==> src/rtl/inst_mem_loader_pkg.sv <==
// Shared definitions for the instruction-memory loader: memory geometry,
// loader FSM states and stream framing constants.
package inst_mem_loader_pkg;

  localparam int DATA_WIDTH          = 32;
  localparam int INST_MEM_DEPTH      = 16;
  localparam int INST_MEM_ADDR_WIDTH = $clog2(INST_MEM_DEPTH);

  localparam int LOADER_BYTES_PER_WORD = DATA_WIDTH / 8;
  localparam int LOADER_HDR_BYTES      = 4;

  typedef enum logic [2:0] {
    IDLE,
    HEADER,
    LOAD,
    FINISH,
    DONE,
    ERROR
  } loader_state_t;

endpackage

==> src/rtl/inst_mem_loader_byte_packer.sv <==
// Little-endian 8->WIDTH assembler. word/word_valid show the completed word in the
// same cycle its last byte is strobed, so the consumer can register it on that edge.
module byte_packer
  import inst_mem_loader_pkg::*;
#(
  parameter int WIDTH = DATA_WIDTH
) (
  input  logic             clk,
  input  logic             rst,
  input  logic             clr,
  input  logic             in_strobe,
  input  logic [7:0]       in_byte,
  output logic [WIDTH-1:0] word,
  output logic             word_valid
);

  localparam int BYTES = WIDTH / 8;
  localparam int LW    = (BYTES > 1) ? $clog2(BYTES) : 1;

  logic [WIDTH-9:0] shreg;
  logic [LW-1:0]    lane;

  // Newest byte lands on top, so after BYTES strobes byte 0 sits in bits [7:0].
  assign word       = {in_byte, shreg};
  assign word_valid = in_strobe && (lane == LW'(BYTES - 1));

  always_ff @(posedge clk) begin
    if (rst || clr) begin
      shreg <= '0;
      lane  <= '0;
    end else if (in_strobe) begin
      shreg <= word[WIDTH-1:8];
      lane  <= word_valid ? '0 : lane + LW'(1);
    end
  end

endmodule

==> src/rtl/inst_mem_loader.sv <==
// Byte-stream program loader: decodes a word-count header, packs the payload into
// instruction words and writes them to inst_mem while holding the core.
module inst_mem_loader
  import inst_mem_loader_pkg::*;
#(
  parameter bit BOOT_HOLD = 1'b0
) (
  input  logic                           clk,
  input  logic                           rst,
  input  logic                           start,
  input  logic                           in_valid,
  input  logic [7:0]                     in_data,
  output logic                           in_ready,
  output logic                           wr_en,
  output logic [INST_MEM_ADDR_WIDTH-1:0] wr_addr,
  output logic [DATA_WIDTH-1:0]          wr_data,
  output logic                           cpu_hold,
  output logic                           load_done,
  output logic                           load_error
);

  loader_state_t                  state;
  logic [31:0]                    cnt;
  logic [INST_MEM_ADDR_WIDTH-1:0] word_idx;
  logic                           xfer;
  logic [DATA_WIDTH-1:0]          pk_word;
  logic                           pk_valid;
  logic [31:0]                    hdr_n;

  assign xfer  = in_valid & in_ready;
  assign hdr_n = 32'(pk_word);

  // One packer serves both the header and the payload; start drops any partial word.
  byte_packer #(.WIDTH(DATA_WIDTH)) u_packer (
    .clk        (clk),
    .rst        (rst),
    .clr        (start),
    .in_strobe  (xfer),
    .in_byte    (in_data),
    .word       (pk_word),
    .word_valid (pk_valid)
  );

  always_ff @(posedge clk) begin
    if (rst) begin
      state      <= IDLE;
      in_ready   <= 1'b0;
      wr_en      <= 1'b0;
      wr_addr    <= '0;
      wr_data    <= '0;
      cpu_hold   <= BOOT_HOLD;
      load_done  <= 1'b0;
      load_error <= 1'b0;
      cnt        <= '0;
      word_idx   <= '0;
    end else if (start) begin
      state      <= HEADER;
      in_ready   <= 1'b1;
      cpu_hold   <= 1'b1;
      wr_en      <= 1'b0;
      load_done  <= 1'b0;
      load_error <= 1'b0;
      cnt        <= '0;
      word_idx   <= '0;
    end else begin
      wr_en <= 1'b0;
      unique case (state)
        HEADER: begin
          if (pk_valid) begin
            cnt <= hdr_n;
            if (hdr_n == 32'd0) begin
              state     <= DONE;
              in_ready  <= 1'b0;
              cpu_hold  <= 1'b0;
              load_done <= 1'b1;
            end else if (hdr_n > 32'(INST_MEM_DEPTH)) begin
              state      <= ERROR;
              in_ready   <= 1'b0;
              load_error <= 1'b1;
            end else begin
              state <= LOAD;
            end
          end
        end
        LOAD: begin
          if (pk_valid) begin
            wr_en    <= 1'b1;
            wr_addr  <= word_idx;
            wr_data  <= pk_word;
            word_idx <= word_idx + INST_MEM_ADDR_WIDTH'(1);
            // Stop taking bytes once the last word is in; FINISH covers its write cycle.
            if (32'(word_idx) == cnt - 32'd1) begin
              state    <= FINISH;
              in_ready <= 1'b0;
            end
          end
        end
        FINISH: begin
          state     <= DONE;
          cpu_hold  <= 1'b0;
          load_done <= 1'b1;
        end
        default: ;
      endcase
    end
  end

endmodule

==> config.mk <==
export PLATFORM = asap7
export DESIGN_NAME = inst_mem_loader
export DESIGN_NICKNAME = d
export VERILOG_FILES = /design/src/rtl/inst_mem_loader_pkg.sv /design/src/rtl/inst_mem_loader_byte_packer.sv /design/src/rtl/inst_mem_loader.sv
export SDC_FILE = /design/constraint.sdc
export NUM_CORES = 1
export LEC_CHECK = 0
export ABC_AREA = 0
export BUFFER_PORTS_ARGS = -buffer_cell BUFx2_ASAP7_75t_R
export CAP_MARGIN = 25
export CORE_MARGIN = 1
export CORE_UTILIZATION = 50
export CORNER = BC
export DETAILED_ROUTE_END_ITERATION = 6
export GPL_ROUTABILITY_DRIVEN = 0
export PLACE_DENSITY = 0.71
export SYNTH_ARGS = -nofsm -noshare
export SYNTH_HDL_FRONTEND = slang
export SYNTH_SLANG_ARGS = --single-unit
==> constraint.sdc <==
# times in ps, capacitances in fF
create_clock -name clk -period 327 [get_ports clk]
set_input_delay 16.35 -clock clk [delete_from_list [all_inputs] [get_ports clk]]
set_output_delay 16.35 -clock clk [all_outputs]
set_load 2 [all_outputs]
* Yosys cells after proc, flatten, opt, wreduce, memory -nomap -nowiden *
Index checks and enable logic that the tools add are counted.

word-level totals
  memories kept = 0
  logic and storage cells = 77
  register bits = 106
  memory bits (read-only) = 0
  output and inout bits = 41
  bits in latches = 0
  input port bits = 12
  bits in writable memories = 0

operators by class
  reduce and logical (&&, ||, !) cells = 19
  add/subtract/negate cells = 3
  multiply operators = 0
  bitwise gates (word level) = 4
  shifts and indexed selects = 0
  divide/modulo/power cells = 0
  equal/unequal tests = 14
  magnitude comparators = 1
  mux-type cells = 23

operators by type and width
  kind                                                                      number
  4-bit by 32-bit equality test with 1-bit output                           1
  32-bit by 5-bit > comparator with 1-bit output (second input constant)    1
  32-bit logical NOT                                                        1
  32-bit by 1-bit subtractor with 32-bit output (second input constant)     1
  3-bit two-way mux                                                         5
  1-bit two-way mux                                                         13
  4-bit AND reduction                                                       3
  3-bit one-hot mux with 3 select lines                                     1
  3-bit AND reduction                                                       3
  3-bit nonzero test                                                        3
  3-bit by 2-bit equality test with 1-bit output (second input constant)    2
  3-bit by 2-bit inequality test with 1-bit output (second input constant)  2
  3-bit inequality test (second input constant)                             2
  1-bit one-hot mux with 2 select lines                                     3
  5-bit AND reduction                                                       1
  4-bit by 1-bit adder with 4-bit output (second input constant)            1
  2-bit by 1-bit inequality test with 1-bit output (second input constant)  2
  2-bit inequality test (second input constant)                             2
  4-bit inequality test (second input constant)                             1
  2-bit AND reduction                                                       2
  4-bit nonzero test                                                        1
  3-bit by 1-bit equality test with 1-bit output (second input constant)    1
  1-bit NOT                                                                 3
  3-bit OR reduction                                                        1
  other kinds (8)                                                           8

* Logic depth before layout (Yosys ltp) *
Gate-level depths: netlist of run 1.

  depth after elaboration = 6
  depth in mapped cells = 9
  mapped depth without buffers = 7

* Cells and area by module *
A second synthesis of run 1 with hierarchy kept.

second synthesis, totals
  cells, all modules = 577
  area total of the unflattened synthesis = 75.043 µm²

by module, submodules not included
  module           cells an instance  instances  seq. area each (µm²)  area an instance (µm²)
  inst_mem_loader  454                1          23.328                59.020
  byte_packer      123                1          7.582                 16.023

* Least setup slack after synthesis of run 1 *
Ideal clock, no wire load.

  path kind = reg-to-reg
  start point = register cnt[2]
  end point = register state[0]
  cell stages (with the launch flop) = 9
  buffers on the path = 1
  arrival time = 233.6 ps
  setup slack = 78.3 ps
  data required time = 312.0 ps
  setup time = 15.0 ps
  cell sequence = DFFHQNx1 > AND5x2 > AND3x2 > BUFx6f > AND5x1 > XOR2x1 > AND5x2 > AND4x1 > OA21x2

on the way
  longest elaborated chain between the ends = 4

RTL lines
  what                                             line                   source
  from (decl)                                      inst_mem_loader.sv:23  logic [31:0] cnt;
  from (signal assigned)                           inst_mem_loader.sv:70  cnt <= hdr_n;
  32-bit by 1-bit subtractor with 32-bit output    inst_mem_loader.sv:92  if (32'(word_idx) == cnt - 32'd1) begin
  4-bit by 32-bit equality test with 1-bit output  inst_mem_loader.sv:92
  3-bit inequality test (no line)                  --
  4-bit AND reduction (no line)                    --
  to (signal assigned)                             inst_mem_loader.sv:81  state <= LOAD;
  to (signal assigned)                             inst_mem_loader.sv:93  state <= FINISH;
  to (signal assigned)                             inst_mem_loader.sv:99  state <= DONE;
  to (decl)                                        inst_mem_loader.sv:22  loader_state_t state;

No other way between the ends.
A chain may end at the register's enable or synchronous reset.

* Worst setup path after layout of run 1 *
  start point = register state[1]
  end point = register wr_data[23]

on the way
  longest elaborated chain between the ends = 2

RTL lines
  what                                            line                   source
  from (signal assigned)                          inst_mem_loader.sv:46  state <= IDLE;
  from (signal assigned)                          inst_mem_loader.sv:57  state <= HEADER;
  from (signal assigned)                          inst_mem_loader.sv:72  state <= DONE;
  3-bit by 2-bit equality test with 1-bit output  inst_mem_loader.sv:67  unique case (state)
  3-bit AND reduction (no line)                   --
  to (signal assigned)                            inst_mem_loader.sv:89  wr_data <= pk_word;
  to (decl)                                       inst_mem_loader.sv:16  output logic [DATA_WIDTH-1:0] wr_data,

No other way between the ends.

==> results of run 1 <==
[cell type report]
class	instances	area [sq um]	area share
well taps	88	2.57	0.0314
multi-input cells	341	36.7	0.449
flip-flops and latches	106	30.9	0.379
clock buffers	14	1.74	0.0213
inverters	77	3.37	0.0413
repair buffers	81	6.20	0.0759
clock inverters	2	0.190	0.00232
[flip-flops by register name, summed over array words and instances, names as in the netlist]
name,count
wr_addr,4
u_packer.shreg,24
wr_data,32
in_ready,1
wr_en,1
word_idx,4
cnt,32
cpu_hold,1
load_done,1
u_packer.lane,2
state,3
load_error,1
[logic make-up (layout without fill, tap and decap cells)]
kind of cell | after synthesis | count (layout) | share of synthesized area
flops | 106 | 106 | 0.420
compound gates | 149 | 149 | 0.228
fa+ha+maj | 1 | 1 | 0.00178
buf+inv | 111 | 174 | 0.0824
simple gates | 175 | 175 | 0.233
xor+xnor | 16 | 16 | 0.0353
[critical path: stages, from the launching register on]
cell      delay, ps
DFFHQNx1         47
INVx1            22
AND2x2           21
NAND2x1          12
OR3x2            27
BUFx6f           18
NAND2x1          28
OA211x2          24
[synthesized netlist by cell type (all sizes together)]
cell	number	area share
XNOR2	4	0.0087
AOI211	2	0.0048
OA21	9	0.012
XOR2	12	0.027
OAI21	3	0.0048
AO21	27	0.032
MAJ	1	0.0018
NAND3	2	0.0044
INV	77	0.046
AND3	20	0.024
AND4	22	0.032
BUF	34	0.037
DFFHQN	106	0.42
OR3	4	0.0048
NOR2	12	0.014
AO31	1	0.0032
OA22	3	0.0059
AND5	13	0.030
OR4	8	0.011
NAND2	76	0.090
AOI21	6	0.0095
AND2	13	0.015
OR2	5	0.0063
OA211	98	0.16
[per-layer routing]
metal / wire (um) / global-route usage / vias to the layer above / part of all wire
M4: 107 / 0.0247 / 45 / 0.073
M7: 0 / 0 / - / 0
M2: 595 / 0.210 / 2862 / 0.41
M6: 0 / 0 / 0 / 0
M3: 704 / 0.179 / 264 / 0.48
M5: 53 / 0.0346 / 0 / 0.036
M1: - / - / 2059 / -
[power groups by stage]
stage          logic, uW  clock network [uW]  registers, uW
3_3_place_gp        49.3                   0            513
2_1_floorplan       39.1                   0            512
6_report            55.4                 299            492
4_1_cts             53.9                 301            492
3_5_place_dp        49.7                   0            513
5_1_grt             58.3                 315            493
[per-stage QoR]
step,instances,total power [uW],worst slack [ps],hold slack [ps]
6_report,709,847,54.4,3.05
5_1_grt,709,866,50.5,1.01
4_1_cts,703,847,58.8,0.126
3_5_place_dp,672,562,61.1,31.2
3_3_place_gp,672,562,62.3,31.0
2_1_floorplan,558,551,78.3,11.6
[final timing paths]
path              start          end  cells after the start
max            state[1]  wr_data[23]                      7
min          in_data[0]  wr_data[24]                      3
max reg2reg    state[1]  wr_data[23]                      7
min reg2reg  load_error   load_error                      2
[what timing repair did]
| action | 4_1_cts | 5_1_grt |
|---|---|---|
| hold buffers | 15 | 6 |
| gates resized for setup | 0 | 0 |
| hold endpoints to repair | 30 | 9 |
==> run metrics, run 1 <==
Netlist Area Pre-Place=73.6 sq um; Sw Share=0.235; RSZ-0062 raised after global routing=false; number of synthesized register bits=106; largest net degree at the start of global routing=68; row cnt=44; setup_tns=0 ps; Pre-antenna DRT Iters=4; Mapped Nets=570; later-pin clock latency in the skew report=50 ps; final number of setup-violating endpoints=0; Root Buffer=BUFx4; Pint=648 uW; Fill cells=762; Routed WL=1.46 mm; Min-Delay Path Class=primary input to flip-flop; GRT overflow=0; die area=~200 sq um; Nets=628; share of layout cells above drive strength 1=0.411; Fmax=3670 MHz; Vias/cell=between 7 and 8; Slew Limit Headroom=0.344; GRT Util Overall=0.0919; net switching power=between 150 and 200 uW; Cells after Synth=between 500 and 600; syn_area_per_cell=0.132 sq um; largest vdd supply drop=3.69 mV; initial core utilization=0.512; r2r setup slk=54 ps; Clock transition at path regs=22 ps; hpwl dp=1.02 mm; Clk pwr share=0.353; IO Pins=53; via count=~5200; CP max FO=between 60 and 70; Slew Limit Fails=0; most common cell after layout, fill and taps aside=DFFHQNx1; Post-route DRC=0; DRT iter0 DRCs=181; WS Path Type=flip-flop to flip-flop; clock buffer depth=2; synth warn=1; Worst Tran Pin Value=around 210 ps; Yosys cell types=31; CP Capture Type=flip-flop; first-pass GRT wire length=2.34 mm; startpoint types=flip-flop; CTS tree=built; Post-DRT Antenna Nets=0; P&R area growth vs syn=10.9%; Layout Skew=around 3.6 ps; final core utilization=0.568; Final Hold Vio Count=0; Placed Area=78.2 sq um; max_cap viols=0; WP data arrival=313 ps; H-tree level count=3; sequential cell area fraction in the yosys report=0.420; Final min period=around 270 ps; ANT cells=0; drt wl/cell=2.06 um; TritonCTS Buffers=9; Sink Count=106; Core ar.=144 sq um; status=complete, no violations; Pwr Density=10400 mW/mm^2; die height=14.1 um; P_leak=0.0558 uW; Die W=approximately 14 um; final instance area=81.6 sq um; commonest non-fill, non-tap cells in the layout=106 x DFFHQNx1, 98 x OA211x2, 77 x INVx1, 76 x NAND2x1, 75 x BUFx2; vias in the first global route=4806; post-CTS setup buffer count=0; Buffers on Ports=52; Combinational Power Share=0.065; Reg power frac=0.581; Final Cycle Share=0.834; worst path required time=about 370 ps
Power figures use the tool's default switching activity.
==> run 2, diff against run 1 <==
Clock period 327 ps to 280 ps, I/O delays scaled along.
==> run 2 against run 1 <==
  * Worst hold slack gained 0.58 ps
  * Global-route usage grew 0.065 points
  * Wire length grew 1.1%
  * Flip-flop and latch count is the same
  * Clock power grew 23%
  * Utilization grew 0.79 points
  * Critical path type unchanged
  * Largest cell class unchanged
  * Largest power group unchanged
==> run metrics, run 2 (synthesis gave the netlist of run 1 again) <==
status=complete, no violations; Routed WL=1.48 mm (+1.1%); most common cell after layout, fill and taps aside=DFFHQNx1; Setup crit start=cnt[4]; ANT cells=0 (unchanged); CP Capture Type=flip-flop; Final Hold Vio Count=0 (unchanged); Finished Layout Cells=718 (+1.3%); TritonCTS Buffers=9 (unchanged); CTS tree=built; row cnt=44 (unchanged); Regs by FF count=cnt x32, wr_data x32, u_packer.shreg x24; first-pass GRT wire length=2.34 mm (unchanged); setup_tns=0 ps (unchanged); slowest stage cell, crit path=DFFHQNx1; Buffers on Ports=52 (unchanged); P_leak=0.0575 uW (+3.0%); DRT iter0 DRCs=201 (+11%); total chip power=1010 uW (+19%); Final min period=262 ps (-10.7 ps); startpoint types=flip-flop; Slew Limit Fails=0 (unchanged); Final Cycle Share=0.935 (+0.102); RSZ-0062 raised after global routing=false; Root Buffer=BUFx4; IO Pins=53 (unchanged); GRT overflow=0 (unchanged); Place WS=23.4 ps (-37.7 ps); setup ws final=18.1 ps (-36.3 ps); delay-heaviest family, CP=simple AND/OR/NAND/NOR gates; Placed Cells=681 (+1.3%); largest net degree at the start of global routing=64 (-5.9%); worst path required time=331 ps (-37 ps); Slew Limit Headroom=0.457 (+0.114); Post-route DRC=0 (unchanged); WP data arrival=313 ps (about the same); Min-Delay Path Class=primary input to flip-flop; Die W=14.1 um (unchanged); crit-path max cell delay=53 ps (+6 ps); Pwr Density=12200 mW/mm^2 (+17%); Buf/Inv on CP=1 (-1); max_cap viols=0 (unchanged); die area=200 sq um (unchanged); crit-path cells=AND5x2 > AND3x2 > AND4x2 > XOR2x2 > AND5x1 > OA211x2 > AOI211x1 > BUFx2; later-pin clock latency in the skew report=52 ps (+2 ps); WS Path Type=flip-flop to flip-flop; Nets=638 (+1.6%); H-tree level count=3 (unchanged); initial core utilization=0.512 (unchanged); Post-DRT Antenna Nets=0 (unchanged); hold slack=3.64 ps (+0.585 ps); min-delay src=in_valid; via count=5273 (+0.82%); Layout Skew=4.46 ps (+0.815 ps); Sink Count=106 (unchanged); CP max FO=11 (-84%); vias in the first global route=4841 (+0.73%); Worst Tran Pin Value=174 ps (-36.3 ps); Clock transition at path regs=22 ps (about the same); Fill cells=775 (+1.7%); Fmax=3820 MHz (+4.1%); hpwl dp=1.01 mm (-0.42%); post-CTS setup buffer count=0 (unchanged); drt wl/cell=2.06 um (-0.17%); Pre-antenna DRT Iters=4 (unchanged); final number of setup-violating endpoints=0 (unchanged); P&R area growth vs syn=12.4%; clock buffer depth=2 (unchanged); Core ar.=144 sq um (unchanged); Vias/cell=7.34 (-0.44%); GRT Util Overall=0.0926 (+0.000652); origin of the critical flop-to-flop path=cnt[4]; commonest non-fill, non-tap cells in the layout=106 x DFFHQNx1, 98 x OA211x2, 77 x INVx1, 76 x NAND2x1, 75 x BUFx2; largest vdd supply drop=3.86 mV (+4.5%); share of layout cells above drive strength 1=0.419 (+0.00842); die height=14.1 um (unchanged)
## run 2: cell count changes in the layout (fill, tap and decap cells not counted)
cell          before  now
INVx3              1    0
CKINVDCx5p33       0    1
INVx5              0    1
BUFx3              5   14
BUFx12             0    1
BUFx4f             2    0
## run 2: where the power goes
part	switching (uW)	internal, uW	leakage (uW)	total (uW)
sequential	2.94	572	0.0175	575
combinational	36.2	28.6	0.0384	64.9
clock	204	163	0.00169	367
## run 2: tightest hold or removal path, cell delays in order
cell and delay, ps:
BUFx2 16, NAND2x1 15, OAI21x1 8, AND3x1 12
## run 2: path summary, 6_finish.rpt
check / end / slack (ps) / depth (start not counted)
worst max-delay path: in_ready / 18 / 8
worst min-delay path: u_packer.lane[1] / 4 / 4
worst max register to register: in_ready / 18 / 8
worst min register to register: load_done / 47 / 2
## run 2: routing by layer
metal / global-route usage / wire length, um / vias up
M7: 0 / 0 / -
M6: 0 / 0 / 0
M5: 0.0289 / 39 / 2
M4: 0.0221 / 115 / 44
M3: 0.185 / 722 / 282
M2: 0.214 / 599 / 2867
M1: - / - / 2078
## run 2: through the flow
step | utilization | cell area, sq um
after CTS | 0.576 | 82.8
after global placement | 0.549 | 79.0
after detailed placement | 0.549 | 79.0
final | 0.576 | 82.8
after floorplan | - | 73.6
after global routing | 0.576 | 82.8
## run 2: timing repair
| item | CTS | global route |
|---|---|---|
| gates resized for setup | 0 | 0 |
| endpoints found under the hold margin | 30 | 0 |
| hold buffers | 22 | 0 |
## run 2: layout make-up
type                            instances  area, sq um  area share
Clock inverter                          3        0.539     0.00652
Tap cell                               88         2.57      0.0310
Sequential cell                       106         30.9       0.374
Clock buffer                           12         1.66      0.0201
Inverter                               77         3.37      0.0407
Timing Repair Buffer                   91         7.06      0.0853
Multi-Input combinational cell        341         36.7       0.443
==> run 3, diff against run 2 <==
Settings changed: HOLD_SLACK_MARGIN from default to 5.0.
==> run 3 against run 2 <==
  * Cell count grew 0.14%
  * Critical path depth is the same
  * Worst setup slack lost 0.47 ps
  * First-iteration DRC count grew 6.5%
  * Cell area is essentially flat
  * Wire length is the same
  * Critical endpoint unchanged
==> run metrics, run 3 (synthesis gave the netlist of run 1 again) <==
status=complete, no violations; Final Cycle Share=0.937 (+0.00169); TritonCTS Buffers=9 (unchanged); hold slack=9.07 ps (+5.43 ps); Nets=639 (+0.16%); routing usage on M4=0.0217 (-0.000405); P&R area growth vs syn=12.5% (about the same); clock buffer depth=2 (unchanged); Root Buffer=BUFx4; GRT Util Overall=0.0926 (unchanged); startpoint types=flip-flop; min-delay src=start; M4 WL=117 um (+1.7%); commonest non-fill, non-tap cells in the layout=106 x DFFHQNx1, 98 x OA211x2, 77 x INVx1, 76 x NAND2x1, 76 x BUFx2; Die W=14.1 um (unchanged); IO Pins=53 (unchanged); CP Capture Type=flip-flop; CP max FO=11 (unchanged); Final Hold Vio Count=0 (unchanged); Post-DRT Antenna Nets=0 (unchanged); hpwl dp=1.01 mm (unchanged); final number of setup-violating endpoints=0 (unchanged); post-CTS setup buffer count=0 (unchanged); WL M2=600 um (+0.17%); via count=5287 (+0.27%); Worst Tran Pin Value=169 ps (-4.23 ps); Pwr Density=12200 mW/mm^2 (about the same); die area=200 sq um (unchanged); Regs by FF count=cnt x32, wr_data x32, u_packer.shreg x24; Sink Count=106 (unchanged); Layout Skew=4.13 ps (-0.322 ps); GRT overflow=0 (unchanged); Fmax=3810 MHz (-0.18%); Hold Crit Depth=4 (unchanged); WS Path Type=flip-flop to flip-flop; Post-route DRC=0 (unchanged); area taken by multi-input logic gates=36.7 sq um (unchanged); R2R depth=8 (unchanged); share of layout cells above drive strength 1=0.420 (+0.000921); die height=14.1 um (unchanged); Final min period=262 ps (+0.474 ps); later-pin clock latency in the skew report=52 ps (about the same); M2 GRT Util=0.215 (+0.000740); Fill cells=774 (-0.13%); H-tree level count=3 (unchanged); row cnt=44 (unchanged); r2r setup slk=18 ps (about the same); Core ar.=144 sq um (unchanged); M3 Use GR=0.184 (-0.000622); most common cell after layout, fill and taps aside=DFFHQNx1; P_leak=0.0575 uW (about the same); Placed Area=79.0 sq um (unchanged); DRT iter0 DRCs=214 (+6.5%); ANT cells=0 (unchanged); Pre-antenna DRT Iters=4 (unchanged); global-route layer with the greatest usage=M2; vias in the first global route=4846 (+0.10%); worst hold endpoint=cpu_hold; max_cap viols=0 (unchanged); origin of the critical flop-to-flop path=cnt[4]; Reg2Reg Capture Point=in_ready; Min-Delay Path Class=primary input to flip-flop; Clock transition at path regs=23 ps (about the same); largest vdd supply drop=3.86 mV (about the same); final core utilization=0.576 (about the same); CTS tree=built; initial core utilization=0.512 (unchanged); largest net degree at the start of global routing=64 (unchanged); first-pass GRT wire length=2.35 mm (about the same); setup_tns=0 ps (unchanged); Slew Limit Fails=0 (unchanged); RSZ-0062 raised after global routing=false; Vias/cell=7.35 (+0.13%); final instance area=82.8 sq um (about the same); Register Area=30.9 sq um (unchanged); worst path required time=331 ps (about the same); Slew Limit Headroom=0.471 (+0.0132); DR WL M3=718 um (-0.55%); Routed WL=1.48 mm (unchanged); WP data arrival=313 ps (about the same); Buffers on Ports=52 (unchanged); drt wl/cell=2.05 um (-0.14%)
run 3: changes by cell type in the layout (fill, tap and decap cells not counted), sizes merged:
cell	before	now
BUF	103	104
run 3: repair_timing:
| action | CTS | global route |
|---|---|---|
| resized for setup | 0 | 0 |
| hold endpoints to repair | 31 | 0 |
| hold buffers | 23 | 0 |
| endpoints found under the setup margin | 0 | 0 |
run 3: layout make-up:
| cell class | count | area share |
|---|---|---|
| clock buffers | 12 | 0.0201 |
| repair buffers | 92 | 0.0861 |
| multi-input cells | 341 | 0.443 |
| well taps | 88 | 0.0310 |
| clock inverters | 3 | 0.00651 |
| inverters | 77 | 0.0407 |
| flip-flops and latches | 106 | 0.373 |
run 3: worst max-delay path: stages, from the launching register on:
cell      delay (ps)
DFFHQNx1          53
AND5x2            36
AND3x2            36
AND4x2            30
XOR2x2            24
AND5x1            30
OA211x2           21
AOI211x1          12
BUFx2             16
run 3: how the worst max path moves through the flow:
stage               startpoint        to  slack [ps]  cells past startpoint
floorplan               cnt[2]  state[0]          31                      8
global placement        cnt[4]  state[0]          25                      7
detailed placement      cnt[4]  state[0]          23                      7
CTS                     cnt[8]  in_ready          22                      8
global route            cnt[4]  in_ready          12                      8
finish                  cnt[4]  in_ready          18                      8
run 3: routing by layer:
layer,vias up,share of wire
M7,-,0
M1,2080,-
M4,41,0.079
M5,2,0.026
M3,289,0.49
M2,2875,0.41
M6,0,0
run 3: per-stage QoR:
step	total power (uW)	cells	setup slack [ps]
4_1_cts	1010	719	21.8
3_5_place_dp	656	681	23.4
6_report	1010	719	17.6
3_3_place_gp	656	681	24.8
2_1_floorplan	644	558	31.3
5_1_grt	1030	719	12.2
run 3: where the power goes:
group / switching [uW] / internal, uW / leakage, uW
Sequential: 2.93 / 572 / 0.0175
Clock: 204 / 163 / 0.00169
Combinational: 36.2 / 28.9 / 0.0384
Total: 243 / 765 / 0.0575
